$ cat config.mk
export PLATFORM = ihp-sg13g2
export DESIGN_NAME = sd_outbound_arb
export DESIGN_NICKNAME = d
export VERILOG_FILES = /design/src/rtl/sd_outbound_arb.sv
export SDC_FILE = /design/constraint.sdc
export NUM_CORES = 1
export LEC_CHECK = 0
export BUFFER_PORTS_ARGS = -buffer_cell sg13g2_buf_4
export CORE_MARGIN = 20
export CORE_UTILIZATION = 55
export DETAILED_ROUTE_END_ITERATION = 8
export PLACE_DENSITY = 0.82
export SETUP_SLACK_MARGIN = 0.1
export SLEW_MARGIN = 5
export SYNTH_ARGS = -nofsm -noshare
export SYNTH_HDL_FRONTEND = slang
export SYNTH_SLANG_ARGS = --single-unit
$ cat constraint.sdc
create_clock -name clk -period 2.23 [get_ports clk]
set_input_delay 0.669 -clock clk [delete_from_list [all_inputs] [get_ports clk]]
set_output_delay 0.669 -clock clk [all_outputs]
set_load 0.03 [all_outputs]
$ cat src/rtl/sd_outbound_arb.sv
// Round-robin arbiter sharing one outbound srdy/drdy channel among several
// requesters, with a registered 2-entry output buffer so every p_* output is
// a flop output and no c_drdy depends combinationally on p_drdy.
//
// Ports:
//   clk      - clock, all state updates on the rising edge
//   reset    - synchronous, active-low reset; also gates c_drdy/p_srdy
//   c_srdy   - per-requester source ready
//   c_drdy   - per-requester destination ready, at most one bit high
//   c_data   - requester i data at bits [i*width +: width]
//   c_eop    - per-requester end-of-packet (used only when pkt_mode=1)
//   p_srdy   - output word valid
//   p_drdy   - downstream ready
//   p_data   - output word data
//   p_eop    - output word end-of-packet (always 0 when pkt_mode=0)
//   p_grant  - index of the requester that sourced the output word
module sd_outbound_arb #(
    parameter int unsigned width     = 8,
    parameter int unsigned inputs    = 4,
    parameter int unsigned sel_width = 2,
    parameter bit          pkt_mode  = 1'b0
) (
    input  logic                    clk,
    input  logic                    reset,
    input  logic [inputs-1:0]       c_srdy,
    output logic [inputs-1:0]       c_drdy,
    input  logic [inputs*width-1:0] c_data,
    input  logic [inputs-1:0]       c_eop,
    output logic                    p_srdy,
    input  logic                    p_drdy,
    output logic [width-1:0]        p_data,
    output logic                    p_eop,
    output logic [sel_width-1:0]    p_grant
);

    logic [1:0]           count_q, count_d;
    logic                 rd_ptr_q, rd_ptr_d;
    logic                 wr_ptr_q, wr_ptr_d;
    logic [sel_width-1:0] last_grant_q, last_grant_d;
    logic                 lock_q, lock_d;
    logic [sel_width-1:0] lock_idx_q, lock_idx_d;

    logic [width-1:0]     buf_data_q  [2];
    logic [1:0]           buf_eop_q;
    logic [sel_width-1:0] buf_grant_q [2];

    logic                 space;
    logic [sel_width-1:0] gnt;
    logic                 gnt_vld;
    logic                 c_xfer;
    logic                 p_xfer;

    // Space comes only from registered state, which keeps p_drdy out of the
    // c_drdy cone.
    assign space = (count_q < 2'd2);

    // Scan starts just after the last grant and wraps; a held lock overrides
    // the scan even when the locked requester is idle.
    always_comb begin
        int unsigned          idx;
        logic [sel_width-1:0] cand;
        idx     = 0;
        cand    = '0;
        gnt     = last_grant_q;
        gnt_vld = 1'b0;
        if (lock_q) begin
            gnt     = lock_idx_q;
            gnt_vld = c_srdy[lock_idx_q];
        end else begin
            for (int unsigned k = 1; k <= inputs; k++) begin
                idx = 32'(last_grant_q) + k;
                if (idx >= inputs) begin
                    idx = idx - inputs;
                end
                cand = sel_width'(idx);
                if (!gnt_vld && c_srdy[cand]) begin
                    gnt     = cand;
                    gnt_vld = 1'b1;
                end
            end
        end
    end

    always_comb begin
        c_drdy = '0;
        c_xfer = space & gnt_vld & reset;
        if (c_xfer) begin
            c_drdy[gnt] = 1'b1;
        end
    end

    assign p_srdy  = (count_q != 2'd0) & reset;
    assign p_xfer  = p_srdy & p_drdy;
    assign p_data  = buf_data_q[rd_ptr_q];
    assign p_eop   = buf_eop_q[rd_ptr_q];
    assign p_grant = buf_grant_q[rd_ptr_q];

    always_comb begin
        count_d      = count_q;
        rd_ptr_d     = rd_ptr_q;
        wr_ptr_d     = wr_ptr_q;
        last_grant_d = last_grant_q;
        lock_d       = lock_q;
        lock_idx_d   = lock_idx_q;

        if (c_xfer) begin
            wr_ptr_d     = ~wr_ptr_q;
            last_grant_d = gnt;
            if (pkt_mode) begin
                lock_d     = ~c_eop[gnt];
                lock_idx_d = gnt;
            end
        end
        if (p_xfer) begin
            rd_ptr_d = ~rd_ptr_q;
        end

        unique case ({c_xfer, p_xfer})
            2'b10:   count_d = count_q + 2'd1;
            2'b01:   count_d = count_q - 2'd1;
            default: count_d = count_q;
        endcase
    end

    always_ff @(posedge clk) begin
        if (!reset) begin
            count_q      <= 2'd0;
            rd_ptr_q     <= 1'b0;
            wr_ptr_q     <= 1'b0;
            last_grant_q <= sel_width'(inputs - 1);
            lock_q       <= 1'b0;
            lock_idx_q   <= '0;
        end else begin
            count_q      <= count_d;
            rd_ptr_q     <= rd_ptr_d;
            wr_ptr_q     <= wr_ptr_d;
            last_grant_q <= last_grant_d;
            lock_q       <= lock_d;
            lock_idx_q   <= lock_idx_d;
        end
    end

    // Payload storage needs no reset: it is only visible while count != 0.
    always_ff @(posedge clk) begin
        if (c_xfer) begin
            buf_data_q[wr_ptr_q]  <= c_data[gnt*width +: width];
            buf_eop_q[wr_ptr_q]   <= c_eop[gnt] & pkt_mode;
            buf_grant_q[wr_ptr_q] <= gnt;
        end
    end

endmodule
$ cat ihp-sg13g2_excerpts/config.mk
# From ihp-sg13g2/config.mk (excerpt)
# A value set with ?= is a default, which the design's own settings replace.
export DONT_USE_CELLS += \
sg13g2_lgcp_1 \
sg13g2_sighold \
sg13g2_slgcp_1 \
sg13g2_dfrbp_2
export CORE_MARGIN ?= 17.5
export PLACE_DENSITY ?= 0.65
export MIN_ROUTING_LAYER    ?= Metal2
export MAX_ROUTING_LAYER    ?= Metal5
$ cat ihp-sg13g2_excerpts/tech.lef
# From ihp-sg13g2/lef/sg13g2_tech.lef (excerpt)
LAYER Metal1
  TYPE ROUTING ;
  DIRECTION HORIZONTAL ;
  PITCH 0.42 ;
  WIDTH 0.16 ;
END Metal1
LAYER Metal2
  TYPE ROUTING ;
  DIRECTION VERTICAL ;
  PITCH 0.48 ;
  WIDTH 0.20 ;
END Metal2
LAYER Metal3
  TYPE ROUTING ;
  DIRECTION HORIZONTAL ;
  PITCH 0.42 ;
  WIDTH 0.20 ;
END Metal3
LAYER Metal4
  TYPE ROUTING ;
  DIRECTION VERTICAL ;
  PITCH 0.48 ;
  WIDTH 0.20 ;
END Metal4
LAYER Metal5
  TYPE ROUTING ;
  DIRECTION HORIZONTAL ;
  PITCH 0.42 ;
  WIDTH 0.20 ;
END Metal5
# From ihp-sg13g2/lef/sg13g2_stdcell.lef (excerpt)
SITE CoreSite
  CLASS CORE ;
  SIZE 0.48 BY 3.78 ;
END CoreSite
$ cat ihp-sg13g2_excerpts/setRC.tcl
# From ihp-sg13g2/setRC.tcl (excerpt)
# kohm/um and pF/um, for estimates until the routed wires are extracted.
set_layer_rc -layer Metal2 -resistance 2.53519E-03 -capacitance 1.69121E-04
set_layer_rc -layer Metal3 -resistance 1.54329E-03 -capacitance 1.82832E-04
set_layer_rc -layer Metal4 -resistance 6.31424E-04 -capacitance 1.66454E-04
set_layer_rc -layer Metal5 -resistance 6.84051E-04 -capacitance 8.57431E-05
set_wire_rc -signal -resistance 2.07259E-03 -capacitance 1.73072E-04
set_wire_rc -clock -resistance 2.48603E-03 -capacitance 1.44812E-04
$ cat ihp-sg13g2_excerpts/cells.lib
/* Parts of the Liberty data used for synthesis and timing (excerpt, values as in the source). It
   holds, for a selection of cell families, the type with the most total area after synthesis (run
   1). Some cells of the worst setup path after synthesis (run 1) are included. Some of that path's
   arcs have their delay table, in full. The other tables are samples, cut to their first index
   points. Everything else is left out. */
/* ihp-sg13g2/lib/sg13g2_stdcell_typ_1p20V_25C.lib */
library (sg13g2_stdcell_typ_1p20V_25C) {
  delay_model : table_lookup;
  capacitive_load_unit (1,pf);
  leakage_power_unit : "1pW";
  time_unit : "1ns";
  voltage_unit : "1V";
  nom_temperature : 25;
  nom_voltage : 1.2;
  operating_conditions (sg13g2_stdcell_typ_1p20V_25C) {
    process : 1;
    temperature : 25;
    voltage : 1.2;
  }
  lu_table_template (TIMING_DELAY_7x7ds1) {
    variable_1 : input_net_transition;
    variable_2 : total_output_net_capacitance;
  }
  power_lut_template (passive_POWER_7x1ds1) {
    variable_1 : input_transition_time;
  }
  cell (sg13g2_buf_16) {
    area : 45.36;
    pin (X) {
      direction : "output";
      function : "A";
      timing () {
        related_pin : "A";
        timing_sense : positive_unate;
        timing_type : combinational;
        cell_fall (TIMING_DELAY_7x7ds1) {
          index_1 ("0.0186, 0.0966, 0.174, 0.3294, 0.6408, 1.263, 2.5074");
          index_2 ("0.001, 0.3744, 0.624, 1.0368, 1.728, 2.88, 4.8");
          values ( \
            "0.0631229, 0.12956, 0.165312, 0.223308, 0.320019, 0.480939, 0.749005", \
            "0.100157, 0.167888, 0.203552, 0.261638, 0.358405, 0.519348, 0.78702", \
            "0.124746, 0.194519, 0.230303, 0.288416, 0.385101, 0.546034, 0.813954", \
            "0.160312, 0.234926, 0.270804, 0.328902, 0.425571, 0.586231, 0.854067", \
            "0.208986, 0.292811, 0.329244, 0.386726, 0.482565, 0.643289, 0.910704", \
            "0.26891, 0.367907, 0.406347, 0.464199, 0.560185, 0.719694, 0.985989", \
            "0.346639, 0.465055, 0.50836, 0.569306, 0.66554, 0.826143, 1.0922" \
          );
        }
      }
    }
    pin (A) {
      direction : "input";
      capacitance : 0.0170499;
      rise_capacitance : 0.0173358;
      fall_capacitance : 0.016764;
    }
  }
  cell (sg13g2_buf_8) {
    area : 23.5872;
    cell_leakage_power : 692.69;
    pin (X) {
      direction : "output";
      function : "A";
    }
    pin (A) {
      direction : "input";
      capacitance : 0.00856578;
      rise_capacitance : 0.00870885;
      fall_capacitance : 0.00842272;
    }
  }
  cell (sg13g2_dfrbpq_1) {
    area : 48.9888;
    cell_leakage_power : 510.516;
    pin (Q) {
      direction : "output";
      function : "IQ";
    }
    pin (CLK) {
      direction : "input";
      capacitance : 0.00276968;
      rise_capacitance : 0.00296935;
      fall_capacitance : 0.00253673;
      internal_power () {
        rise_power (passive_POWER_7x1ds1) {
          index_1 ("0.0186, 0.0966, 0.174");
          values ( \
            "0.0110468, 0.0106605, 0.0106869" \
          );
        }
      }
    }
    pin (D) {
      direction : "input";
      capacitance : 0.00141962;
      rise_capacitance : 0.00140953;
      fall_capacitance : 0.00142972;
    }
    pin (RESET_B) {
      direction : "input";
      capacitance : 0.00508666;
      rise_capacitance : 0.00509659;
      fall_capacitance : 0.00507838;
    }
    ff (IQ,IQN) {
      clear : "RESET_B'";
      clocked_on : "CLK";
      next_state : "D";
    }
  }
  cell (sg13g2_mux2_1) {
    area : 18.144;
    cell_leakage_power : 246.339;
    pin (X) {
      direction : "output";
      function : "(!S*A0)+(S*A1)";
      timing () {
        related_pin : "A0";
        timing_sense : positive_unate;
        timing_type : combinational;
        cell_fall (TIMING_DELAY_7x7ds1) {
          index_1 ("0.0186, 0.0966, 0.174, 0.3294, 0.6408, 1.263, 2.5074");
          index_2 ("0.001, 0.0234, 0.039, 0.0648, 0.108, 0.18, 0.3");
          values ( \
            "0.0971854, 0.171616, 0.209093, 0.267538, 0.363944, 0.523848, 0.790087", \
            "0.128783, 0.204304, 0.241968, 0.300432, 0.396833, 0.557041, 0.823281", \
            "0.152721, 0.23051, 0.268471, 0.327405, 0.423886, 0.583899, 0.850116", \
            "0.188436, 0.271403, 0.310242, 0.369712, 0.466601, 0.626813, 0.893201", \
            "0.238917, 0.332161, 0.371955, 0.432103, 0.529344, 0.689808, 0.956511", \
            "0.307178, 0.415934, 0.45792, 0.520382, 0.617178, 0.778138, 1.04525", \
            "0.401057, 0.532151, 0.580746, 0.646987, 0.747363, 0.908586, 1.17439" \
          );
        }
      }
    }
    pin (A0) {
      direction : "input";
      capacitance : 0.00278055;
      rise_capacitance : 0.00282301;
      fall_capacitance : 0.00273808;
    }
    pin (A1) {
      direction : "input";
      capacitance : 0.00288461;
      rise_capacitance : 0.0029269;
      fall_capacitance : 0.00284232;
    }
    pin (S) {
      direction : "input";
      capacitance : 0.00505031;
      rise_capacitance : 0.00509659;
      fall_capacitance : 0.00500403;
    }
  }
  cell (sg13g2_nand4_1) {
    area : 10.8864;
    cell_leakage_power : 91.5718;
    pin (Y) {
      direction : "output";
      function : "!(A*B*C*D)";
    }
    pin (A) {
      direction : "input";
      capacitance : 0.00287103;
      rise_capacitance : 0.00290247;
      fall_capacitance : 0.00283958;
    }
    pin (B) {
      direction : "input";
      capacitance : 0.00301034;
      rise_capacitance : 0.00310698;
      fall_capacitance : 0.00291369;
    }
    pin (C) {
      direction : "input";
      capacitance : 0.00302907;
      rise_capacitance : 0.00313842;
      fall_capacitance : 0.00291972;
    }
    pin (D) {
      direction : "input";
      capacitance : 0.00299934;
      rise_capacitance : 0.00312127;
      fall_capacitance : 0.00287742;
    }
  }
  cell (sg13g2_o21ai_1) {
    area : 9.072;
    cell_leakage_power : 126.64;
    pin (Y) {
      direction : "output";
      function : "!((A1+A2)*B1)";
    }
    pin (A1) {
      direction : "input";
      capacitance : 0.00337155;
      rise_capacitance : 0.00346418;
      fall_capacitance : 0.00327892;
    }
    pin (A2) {
      direction : "input";
      capacitance : 0.0033406;
      rise_capacitance : 0.00352754;
      fall_capacitance : 0.00315366;
    }
    pin (B1) {
      direction : "input";
      capacitance : 0.00320963;
      rise_capacitance : 0.00329962;
      fall_capacitance : 0.00311964;
    }
  }
}
After elaboration in Yosys (flattened, before gate mapping)

Memory sizes are Yosys's and may differ from the RTL's. A register that Yosys moved wholly into a read port is not among the register bits.
Cells that the tools add are included.

Bits in registers: 8
Bits in writable memories: 20
Word-level logic and storage cells: 86
Memories kept: 2

Memory list:

| memory      | depth | width | read ports | clocked after memory_dff | wr ports | line | RTL |
|---|---|---|---|---|---|---|---|
| buf_data_q  | 2     | 8     | 1          | 1                        | 1        | 43   | `logic [width-1:0] buf_data_q [2];` |
| buf_grant_q | 2     | 2     | 1          | 1                        | 1        | 45   | `logic [sel_width-1:0] buf_grant_q [2];` |

Add/subtract/negate cells: 10
Order comparisons: 14
Eq/ne operators: 2
Shift-type cells: 1
Multiplexer cells: 34
Bitwise gates (word level): 8
Reductions and logical operators: 10

Operators with widths:

| operator                                                               | number |
|---|---|
| 32-bit by 6-bit indexed part select with 8-bit output                  | 1 |
| 1-bit two-way mux                                                      | 18 |
| 2-bit two-way mux                                                      | 8 |
| 2-bit by 3-bit < comparator with 1-bit output (second input constant)  | 5 |
| 2-bit by 1-bit subtractor with 2-bit output (second input constant)    | 5 |
| 3-bit >= comparator (second input constant)                            | 3 |
| 1-bit binary-select mux with 2-bit select                              | 4 |
| 2-bit by 2-bit adder with 3-bit output (second input constant)         | 2 |
| 1-bit logical AND                                                      | 5 |
| 2-bit by 3-bit adder with 4-bit output (second input constant)         | 1 |
| 1-bit bitwise AND                                                      | 4 |
| 4-bit by 3-bit >= comparator with 1-bit output (second input constant) | 1 |
| 1-bit by 2-bit < comparator with 1-bit output (second input constant)  | 2 |
| 4-bit two-way mux                                                      | 1 |
| 2-bit case mux with 2 select lines                                     | 1 |
| 2-bit nonzero test                                                     | 2 |
| 2-bit by 1-bit adder with 3-bit output (second input constant)         | 1 |
| 1-bit logical NOT                                                      | 3 |
| 2-bit by 1-bit adder with 2-bit output (second input constant)         | 1 |
| 2-bit bitwise AND                                                      | 1 |
| 1-bit demux with 2-bit select                                          | 1 |
| 2-bit by 1-bit equality test with 1-bit output (second input constant) | 1 |
| 2-bit equality test (second input constant)                            | 1 |
| 2-bit by 1-bit >= comparator with 1-bit output (second input constant) | 1 |
| 5 further kinds                                                        | 6 |

Logic depth before layout (Yosys ltp)

Gate-level depths: netlist (run 1).

Depth after elaboration: 20
Mapped depth: 10

Worst setup path before layout (run 1)

Ideal clock, no wire load.

Path type: in2out
From: input c_srdy[1]
To: output c_drdy[0]
Data arrival time: 1558 ps
Required time: 1561 ps
Slack: 3 ps
Stages on the path: 8
Path through: mux2_1 buf_4 nor2b_2 buf_8 or3_1 buf_8 buf_16 nor2_1

Word-level cells in the longest chain between the ends: 17
Elaborated cells on any way between the ends: 30
Classes of those cells: 2 x order compare; 19 x mux; 2 x bitwise; 7 x reduce/logical

RTL lines:

| what                                                                                                            | line | RTL |
|---|---|---|
| from (decl)                                                                                                     | 25   | `input logic [inputs-1:0] c_srdy,` |
| 1-bit binary-select mux with 2-bit select                                                                       | 76   | `if (!gnt_vld && c_srdy[cand]) begin` |
| 1-bit two-way mux (not written as such)                                                                         | 76   |  |
| 1-bit two-way mux                                                                                               | 76   |  |
| 1-bit logical NOT                                                                                               | 76   |  |
| 1-bit logical AND                                                                                               | 76   |  |
| 1-bit two-way mux                                                                                               | 76   |  |
| 1-bit logical NOT                                                                                               | 76   |  |
| 1-bit logical AND                                                                                               | 76   |  |
| 1-bit two-way mux                                                                                               | 76   |  |
| 1-bit logical NOT                                                                                               | 76   |  |
| 1-bit logical AND                                                                                               | 76   |  |
| 2-bit two-way mux                                                                                               | 76   |  |
| 2-bit by 3-bit < comparator with 1-bit output or 2-bit by 1-bit >= comparator with 1-bit output (tied branches) | -    |  |
| 1-bit logical AND (not written as such)                                                                         | 88   | `c_drdy[gnt] = 1'b1;` |
| 1-bit two-way mux (not written as such)                                                                         | 88   |  |
| 1-bit demux with 2-bit select                                                                                   | 88   |  |
| 4-bit two-way mux (*)                                                                                           | 87   | `if (c_xfer) begin` |
| to (decl)                                                                                                       | 26   | `output logic [inputs-1:0] c_drdy,` |

Every way passes the cells marked *; elsewhere a longest branch is shown, timed or not. The select of a mux whose other input is x is not followed.

Worst setup path in the final report (run 1)

From: input c_srdy[1]
To: output c_drdy[3]

The elaborated chain is that of the path after synthesis.

Cells and area after synthesis (run 1), for the excerpt's cell types

Cells by type:

| library cell                  | number | area of all instances (µm²) |
|---|---|---|
| dfrbpq_1                      | 29     | 1420.7 |
| nand4_1                       | 49     | 533.4 |
| o21ai_1                       | 29     | 263.1 |
| mux2_1                        | 14     | 254.0 |
| buf_8                         | 5      | 117.9 |
| buf_16                        | 1      | 45.4 |
| types not in the excerpt (26) | 139    | 1300.9 |
| total                         | 266    | 3935.4 |

Worst setup path after synthesis (run 1), arc by arc

Ideal clock, no wire load.

Path type: in2out
Arrival at the input port: 0.6690 ns

Arc by arc:

| library cell | pins   | edge in and out | slew at the input (ns) | fanout | load (pF) | cell delay (ns) | arrival at the output (ns) |
|---|---|---|---|---|---|---|---|
| mux2_1       | A0->X  | fall->fall      | 0.0000                 | 1      | 0.0036    | 0.0981          | 0.7671 |
| buf_4        | A->X   | fall->fall      | 0.0363                 | 9      | 0.0256    | 0.0880          | 0.8551 |
| nor2b_2      | B_N->Y | fall->fall      | 0.0348                 | 1      | 0.0084    | 0.0874          | 0.9425 |
| buf_8        | A->X   | fall->fall      | 0.0317                 | 10     | 0.0319    | 0.0802          | 1.0227 |
| or3_1        | B->X   | fall->fall      | 0.0279                 | 1      | 0.0084    | 0.1563          | 1.1790 |
| buf_8        | A->X   | fall->fall      | 0.0507                 | 9      | 0.0401    | 0.0922          | 1.2713 |
| buf_16       | A->X   | fall->fall      | 0.0314                 | 10     | 0.0289    | 0.0742          | 1.3455 |
| nor2_1       | A->Y   | fall->rise      | 0.0218                 | 1      | 0.0300    | 0.2122          | 1.5577 |

Data arrival time: 1.5577 ns
Required time: 1.5610 ns
Slack: 0.0033 ns

==> results.md, run 1 <==
- Via count: 2262
- Wire length per cell: 23.5 µm
- Starting Density: 0.590
- Die Wd: 125 µm
- Share of cells above drive strength 1: 0.197
- Starting DRC count in detailed routing: 147
- Clk root buf: buf_4
- Final Hold Viols: 0
- RSZ-0062 raised after global routing: false
- Setup TNS: 0 ns
- Clock sink count: 29
- GRT Total Usage: 0.0811
- IO Pins: 59
- Antenna Cells: 0
- Synthesized area per cell: 14.8 µm²
- Power Dens Cells: 382 mW/mm²
- Num CTS Buffers: 9
- Slowest cell on crit path: and3_2
- F_max: 484 MHz
- Total of fill cells in the finished design: 331
- Slew Viols, Final: 0
- Sequential area share after synthesis: 0.361
- Yosys warns: 1
- Gr ovfl total: 0
- Total core area: 0.00667 mm²
- Compound-Gate Fraction of Synth Area: 0.0904
- Total Power: 1910 µW
- Mapped Cells: 266
- Die ar.: 0.0155 mm²
- Slew of the pin with the lowest slew margin: 0.349 ns
- CTS Buffer Depth: 2
- Placed Cells: 356
- N_taps: 0
- Number of nets in the layout: 412
- Chip Height: 125 µm
- Critical Path End Type: output pin
- Min Tclk post-route: 2.07 ns
- Post-route clock period utilization: 0.927
- Hold_ws: 0.283 ns
- Sequence of cells on the critical path: buf_4 -> mux2_1 -> nor2b_2 -> or3_1 -> and3_2 -> buf_4
- Register area: 0.00142 mm²
- GR Layer Usage Metal4: 0.00572
- Final RePlAce weighted congestion: 0.531
- Max incr delay on CP: 0.16 ns
- CP arrival: 1.40 ns
- Layout area overhead: 27.1%
- Crit-path max FO: 6
- Antenna-violating nets left: 0
- Rel. slew slack: 0.861
- XOR/XNOR Fraction of Synth Area: 0.00738
- Final setup viols: 0
- WS Path Type: input pin to output pin
- Vias in the first global route: 2285
- # resized after CTS: 0
- Layer with the highest usage: Metal2
- CP Launch Type: input pin
- Max-cap violations: 0
- Worst-Skew Late Latency: 0.22 ns
- Std cell rows: 21
- IO Port Bufs: 54
- WL final: 8710 µm
- Layout Utilization: 0.750
- Number of synthesized register bits: 29
- Htree depth: 3
- Yosys cell types: 32
- Metal2 Use GR: 0.201
- Pin count of the biggest net entering global routing: 9
- CP Data Required Time: 1.56 ns
- TritonRoute pass-1 iters: 4
- Post-synthesis mux area share: 0.0645
- Main combinational cell family by area after synthesis: simple AND/OR/NAND/NOR gates
- Layout Cells excl Fill: 370
- Most frequent CP cell: buf_4
- Multi-input logic area: 0.00213 mm²
- Hpwl dp: 7230 µm
- Maximum VDD drop: 2.62 mV
- CTS tree: built
- Leakage: 0.133 µW
- Pins over their fanout limit: 0
- Initial antenna violation count: 0
- First-pass GRT wire length: 14000 µm
- Worst hold path type: flip-flop to flip-flop
- Netlist Area Pre-Place: 0.00394 mm²
- Hold Buf Count CTS: 0
- Clk slew on worst S/H paths: 0.04 ns
- Outcome: finished, final reports clean
- Metal3 Use GR: 0.127
- Remaining DRCs: 0
- Vias/cell: 6.11
- Setup Buffers After CTS: 0
- Simple-gate portion of the synthesized area: 0.379
- Worst Clk Skew: 0.00577 ns
## cell families (layout without fill, tap and decap cells)
group | Yosys count | after routing
compound gates | 38 | 38
xor+xnor | 2 | 2
buf+inv | 36 | 112
flops | 29 | 29
mux | 14 | 14
other cells | 1 | 29
simple gates | 146 | 146
## final timing paths
check / cells past startpoint / slack (ns) / start / to
setup / recovery: 6 / 0.16 / c_srdy[1] / c_drdy[3]
hold / removal: 1 / 0.28 / buf_eop_q[0] / buf_eop_q[0]
setup reg to reg: 8 / 0.77 / last_grant_q[1] / buf_data_q[0][5]
hold reg to reg: 1 / 0.28 / buf_eop_q[0] / buf_eop_q[0]
## metal layers
metal	share of wire	routed length, µm
Metal4	0.055	483
Metal3	0.46	4010
Metal5	0.0055	48
Metal2	0.48	4170
## power breakdown
part / switching, µW / total [µW] / internal [µW]
logic: 348 / 639 / 290
clock network: 133 / 284 / 151
registers: 59.2 / 988 / 929
total: 540 / 1910 / 1370
## through the flow
stage,cell area [µm²],setup slack (ns)
floorplan,4140,0.0784
global placement,4840,0.168
detailed placement,4840,0.147
CTS,4990,0.140
global route,5000,0.121
finish,5000,0.162
## placed cells by master (no fill, tap or decap), types with 2 or more instances in the layout
cell,netlist,layout
nor2_2,1,2
xnor2_1,2,2
nand2_1,21,21
tiehi,1,29
dfrbpq_1,29,29
inv_1,15,18
buf_1,7,30
nor2_1,10,9
nor2b_1,9,9
nor3_1,3,3
and2_1,5,5
or3_1,2,2
o21ai_1,29,29
nand3_1,9,9
nor4_1,8,8
nand3b_1,18,18
nand2b_1,4,4
a21oi_1,6,6
mux2_1,14,14
and3_2,0,2
buf_4,2,63
nor3_2,2,2
nand4_1,49,49
## cell usage after synthesis (all sizes together)
library cell / count / area share
nand4: 49 / 0.14
dfrbpq: 29 / 0.36
o21ai: 29 / 0.067
buf: 21 / 0.076
nand2: 21 / 0.039
nand3b: 18 / 0.058
inv: 15 / 0.021
mux2: 14 / 0.065
nor2: 11 / 0.021
nor2b: 10 / 0.024
nand3: 9 / 0.021
nor4: 9 / 0.028
a21oi: 7 / 0.018
and2: 5 / 0.012
nor3: 5 / 0.015
nand2b: 4 / 0.0092
and3: 2 / 0.0065
or3: 2 / 0.0065
xnor2: 2 / 0.0074
a21o: 1 / 0.0032
a22oi: 1 / 0.0028
or4: 1 / 0.0037
tiehi: 1 / 0.0018
## registers in the layout, summed over array words and instances, names as in the netlist, named ones only
register	flops
buf_data_q	16
buf_grant_q	4
buf_eop_q	2
count_q	2
last_grant_q	2
rd_ptr_q	1
wr_ptr_q	1
## area by class of cell
| class | count | share of cell area |
|---|---|---|
| clock inverter | 3 | 0.00326 |
| timing repair buffer | 85 | 0.202 |
| clock buffer | 9 | 0.0261 |
| sequential | 29 | 0.284 |
| tie | 29 | 0.0421 |
| inverter | 15 | 0.0163 |
| multi-input combinational | 200 | 0.426 |
## critical path: cells and delay by family
family	cells	cell delay [ns]
buffers and inverters	2	0.19
and+or+nand+nor	3	0.44
muxes	1	0.11
(Power assumes the default switching activity.)
==> inputs of run 2 (changes only) <==
--- a/config.mk
+++ b/config.mk
@@ -5,11 +5,11 @@
 export SDC_FILE = /design/constraint.sdc
 export NUM_CORES = 1
 export LEC_CHECK = 0
-export BUFFER_PORTS_ARGS = -buffer_cell sg13g2_buf_4
 export CORE_MARGIN = 20
-export CORE_UTILIZATION = 55
+export CORE_UTILIZATION = 57
 export DETAILED_ROUTE_END_ITERATION = 8
-export PLACE_DENSITY = 0.82
+export DONT_BUFFER_PORTS = 1
+export PLACE_DENSITY = 0.74
 export SETUP_SLACK_MARGIN = 0.1
 export SLEW_MARGIN = 5
 export SYNTH_ARGS = -nofsm -noshare
==> run 2 against run 1 <==
  * Clock-buffer cell count did not move
  * Sequential cell count did not move
  * Clock skew fell by 0.0013 ns
  * First-iteration DRC count fell by 44%
  * Global-route usage fell by 0.74 points
  * Routed wire length fell by 7.7%
  * Sequential power fell by 0.4%
  * Hold slack got worse by 0.0091 ns
  * Largest cell class unchanged
==> results.md, run 2 (synthesized netlist as in run 1, its figures left out) <==
- Outcome: finished, final reports clean
- CP Data Required Time: 1.56 ns
- Setup slack, reg-to-reg: 0.76 ns
- Rel. slew slack: 0.853
- Power share of the combinational group: 0.281
- Post-route clock period utilization: 0.888
- Most flops, register: buf_data_q
- Slew of the pin with the lowest slew margin: 0.367 ns
- F_max: 505 MHz
- Number of nets in the layout: 353
- Starting DRC count in detailed routing: 82
- Largest registers: buf_data_q (16), buf_grant_q (4)
- GRT Total Usage: 0.0737
- Vias/cell: 6.51
- IO Port Bufs: 0
- CP arrival: 1.31 ns
- CTS Buffer Depth: 2
- Initial antenna violation count: 0
- CTS tree: built
- Final Instance Area: 0.00420 mm²
- Starting Density: 0.600
- Pins over their fanout limit: 0
- First-pass GRT wire length: 12600 µm
- Chip Height: 123 µm
- Via count: 2024
- DR WL Metal4: 212 µm
- Maximum VDD drop: 1.65 mV
- Total of fill cells in the finished design: 367
- Std cell rows: 21
- Final Hold Viols: 0
- Clock sink count: 29
- WS Path Type: input pin to output pin
- Final RePlAce weighted congestion: 0.538
- CP Launch Type: input pin
- Remaining DRCs: 0
- Worst-Skew Late Latency: 0.22 ns
- Hpwl dp: 6640 µm
- Antenna Cells: 0
- Share of cells above drive strength 1: 0.0611
- Layout area overhead: 6.64%
- Commonest non-fill, non-tap cell in the layout: nand4_1
- RSZ-0062 raised after global routing: false
- Antenna-violating nets left: 0
- Setup Buffers After CTS: 0
- Net load switching power: 494 µW
- Min Tclk post-route: 1.98 ns
- Num CTS Buffers: 9
- WL final: 8040 µm
- Final setup viols: 0
- N_taps: 0
- Setup TNS: 0 ns
- Most frequent cells in the layout: 49 x nand4_1, 29 x o21ai_1, 29 x dfrbpq_1, 29 x tiehi, 25 x buf_1
- Power Dens Cells: 417 mW/mm²
- # resized after CTS: 0
- Clk pwr share: 0.157
- Leakage: 0.160 µW
- Wire length on Metal2: 4260 µm
- Die Wd: 123 µm
- Sw frac: 0.282
- Die ar.: 0.0152 mm²
- Htree depth: 3
- Total Power: 1750 µW
- Wire length per cell: 25.9 µm
- IO Pins: 59
- Slew Viols, Final: 0
- Clk slew on worst S/H paths: 0.03 ns
- Hold Buf Count CTS: 0
- Largest register FFs: 16
- Clk root buf: buf_4
- Gr ovfl total: 0
- Routed wl Metal3: 3570 µm
- TritonRoute pass-1 iters: 4
- Max-cap violations: 0
- Crit-path max FO: 12
- Placed instance area: 0.00405 mm²
- Total core area: 0.00655 mm²
- Layout Utilization: 0.640
- Design internal power: 1260 µW
- Critical Path End Type: output pin
- Worst Clk Skew: 0.00445 ns
- Sequential Power Share: 0.562
- Worst hold path type: flip-flop to flip-flop
- Pin count of the biggest net entering global routing: 13
- Vias in the first global route: 2019
## run 2: metal layers
metal / GRT usage / vias to the layer above / part of all wire
Metal1: - / 1064 / -
Metal2: 0.190 / 910 / 0.53
Metal3: 0.114 / 50 / 0.44
Metal4: 0 / 0 / 0.026
Metal5: 0 / - / 0
## run 2: through the flow
step,worst slack [ns],hold slack (ns),cells
floorplan,0.0784,0.254,294
global placement,0.273,0.264,299
detailed placement,0.246,0.268,299
CTS,0.243,0.279,311
global route,0.144,0.296,311
finish,0.251,0.274,311
## run 2: area by class of cell
type,instances,area [µm²],share of cell area
clock buffers,9,131,0.0311
clock inverters,3,16.3,0.00389
multi-input cells,200,2130,0.508
flip-flops and latches,29,1420,0.339
tie cells,29,210,0.0502
inverters,15,81.6,0.0195
repair buffers,26,205,0.0489
## run 2: final timing paths
check / cells after the start / startpoint / endpoint
worst min-delay path: 1 / buf_eop_q[0] / buf_eop_q[0]
worst max register to register: 8 / last_grant_q[1] / buf_data_q[0][6]
worst max-delay path: 6 / c_srdy[0] / c_drdy[1]
worst min register to register: 1 / buf_eop_q[0] / buf_eop_q[0]
## run 2: critical path: stages
cell and delay (ns):
a21o_1 0.09, nand3_1 0.14, nand2_1 0.09, nand2_1 0.09
nor2_1 0.12, buf_8 0.11
## run 2: power groups by stage
stage               registers (µW)  logic, µW  clock network [µW]
floorplan                      975        457                   0
global placement               989        484                   0
detailed placement             993        492                   0
CTS                            985        492                 284
global route                   996        535                 306
finish                         984        492                 276
==> inputs of run 3 (changes only) <==
--- a/config.mk
+++ b/config.mk
@@ -5,11 +5,13 @@
 export SDC_FILE = /design/constraint.sdc
 export NUM_CORES = 1
 export LEC_CHECK = 0
+export CELL_PAD_IN_SITES_DETAIL_PLACEMENT = 1
+export CELL_PAD_IN_SITES_GLOBAL_PLACEMENT = 1
 export CORE_MARGIN = 20
-export CORE_UTILIZATION = 57
+export CORE_UTILIZATION = 49
 export DETAILED_ROUTE_END_ITERATION = 8
 export DONT_BUFFER_PORTS = 1
-export PLACE_DENSITY = 0.74
+export PLACE_DENSITY = 0.8
 export SETUP_SLACK_MARGIN = 0.1
 export SLEW_MARGIN = 5
 export SYNTH_ARGS = -nofsm -noshare
==> run 3 against run 2 <==
  * Clock skew hardly changed
  * Critical path depth stayed put
  * Utilization is 9.7 points lower
  * First-iteration DRC count is 18% higher
  * Final cell count is 0.96% higher
  * Register-to-register slack worse by 0.20 ns
  * Maximum frequency is 3.1% lower
  * Critical endpoint unchanged
  * Sequential share of layout area is 0.17 points lower
  * Global-route usage hardly changed
  * Clock power hardly changed
  * Via count is 3.0% higher
  * Sequential cell count stayed put
==> results.md, run 3 (synthesized netlist as in run 1, its figures left out) <==
- Outcome: finished, final reports clean
- Final RePlAce weighted congestion: 0.533
- GRT Total Usage: 0.0735
- First-pass GRT wire length: 13700 µm
- Sw frac: 0.288
- Pins over their fanout limit: 0
- Most frequent CP cell: nand2_1
- Layout Cells excl Fill: 314
- Std cell rows: 23
- Clk slew on worst S/H paths: 0.03 ns
- Total of fill cells in the finished design: 569
- Layout area overhead: 7.19%
- Starting Density: 0.507
- Worst Clk Skew: 0.00432 ns
- Min Tclk post-route: 2.04 ns
- CTS Buffer Depth: 2
- Gr ovfl total: 0
- Clk root buf: buf_4
- Max incr delay on CP: 0.16 ns
- Number of nets in the layout: 356
- Vias in the first global route: 2085
- Rel. slew slack: 0.862
- Crit-path max FO: 12
- Worst hold path type: flip-flop to flip-flop
- Chip Height: 130 µm
- Starting DRC count in detailed routing: 97
- IO Pins: 59
- Final Hold Viols: 0
- Sequential Power Share: 0.557
- Hold Buf Count CTS: 0
- CP arrival: 1.37 ns
- Die ar.: 0.0168 mm²
- Critical Path End Type: output pin
- Placed Cells: 300
- Slew Viols, Final: 0
- WL final: 8920 µm
- Multi-input logic area: 0.00213 mm²
- N_taps: 0
- Remaining DRCs: 0
- Fin worst setup slack: 0.188 ns
- Share of cells above drive strength 1: 0.0605
- IO Port Bufs: 0
- Design internal power: 1260 µW
- Power share of the combinational group: 0.287
- CTS tree: built
- Hold_ws: 0.272 ns
- Antenna-violating nets left: 0
- Setup Buffers After CTS: 0
- Setup WS pre-CTS: 0.151 ns
- Final setup viols: 0
- Power Dens Cells: 420 mW/mm²
- Largest registers: buf_data_q (16), buf_grant_q (4)
- Wire length per cell: 28.4 µm
- CP Launch Type: input pin
- Initial antenna violation count: 0
- Clk pwr share: 0.157
- Net load switching power: 509 µW
- WS Path Type: input pin to output pin
- Num CTS Buffers: 9
- Htree depth: 3
- Setup TNS: 0 ns
- Post-route clock period utilization: 0.916
- Max-cap violations: 0
- Commonest non-fill, non-tap cell in the layout: nand4_1
- Worst-Skew Late Latency: 0.22 ns
- Slew of the pin with the lowest slew margin: 0.347 ns
- CP Data Required Time: 1.56 ns
- F_max: 490 MHz
- Most flops, register: buf_data_q
- Sequence of cells on the critical path: a21o_1 -> nand3_1 -> nand2_1 -> nand2_1 -> nor2_1 -> buf_8
- Largest register FFs: 16
- Pin count of the biggest net entering global routing: 13
- Maximum VDD drop: 3.14 mV
- RSZ-0062 raised after global routing: false
- Clock sink count: 29
- TritonRoute pass-1 iters: 4
- Slowest cell on crit path: nand3_1
- Register area: 0.00142 mm²
- Leakage: 0.203 µW
- # resized after CTS: 0
- Total core area: 0.00776 mm²
- Die Wd: 130 µm
- Antenna Cells: 0
- Hpwl dp: 7300 µm
- Most frequent cells in the layout: 49 x nand4_1, 29 x o21ai_1, 29 x dfrbpq_1, 29 x tiehi, 28 x buf_1
- Vias/cell: 6.64
- Via count: 2084
## run 3: through the flow
stage                     area (µm²)  utilization  power (µW)
final                           4220        0.543        1770
after global routing            4220        0.543        1860
after CTS                       4200        0.542        1780
after detailed placement        4060        0.523        1500
after global placement          4060        0.523        1480
after floorplan                 4140            -        1430
## run 3: path summary, 6_finish.rpt
path,from,slack (ns),depth (start not counted),end
max,c_srdy[0],0.19,6,c_drdy[1]
min,buf_eop_q[1],0.27,1,buf_eop_q[1]
max reg2reg,last_grant_q[1],0.56,9,buf_data_q[1][4]
min reg2reg,buf_eop_q[1],0.27,1,buf_eop_q[1]
## run 3: layout make-up
class / count / area share
tie: 29 / 0.0499
sequential: 29 / 0.337
clock buffer: 9 / 0.0310
multi-input combinational: 200 / 0.505
timing repair buffer: 29 / 0.0538
inverter: 15 / 0.0194
clock inverter: 3 / 0.00387
## run 3: power by group through the flow
stage          clock network (µW)  registers [µW]  logic, µW
4_1_cts                       286             988        505
5_1_grt                       311             998        556
3_3_place_gp                    0             990        492
6_report                      277             985        507
2_1_floorplan                   0             975        457
3_5_place_dp                    0             996        502
## run 3: critical path: cells and delay by family
family	cells	cell delay, ns
AND/OR/NAND/NOR	4	0.50
buffers and inverters	1	0.11
AO/OA/AOI/OAI	1	0.09
## run 3: per-layer routing
metal   part of all wire  up-vias  global-route usage  routed length (µm)
Metal5            0.0027        -                   0                  24
Metal4             0.021        6                   0                 187
Metal3              0.44       44               0.112                3960
Metal2              0.53      966               0.192                4740
Metal1                 -     1068                   -                   -
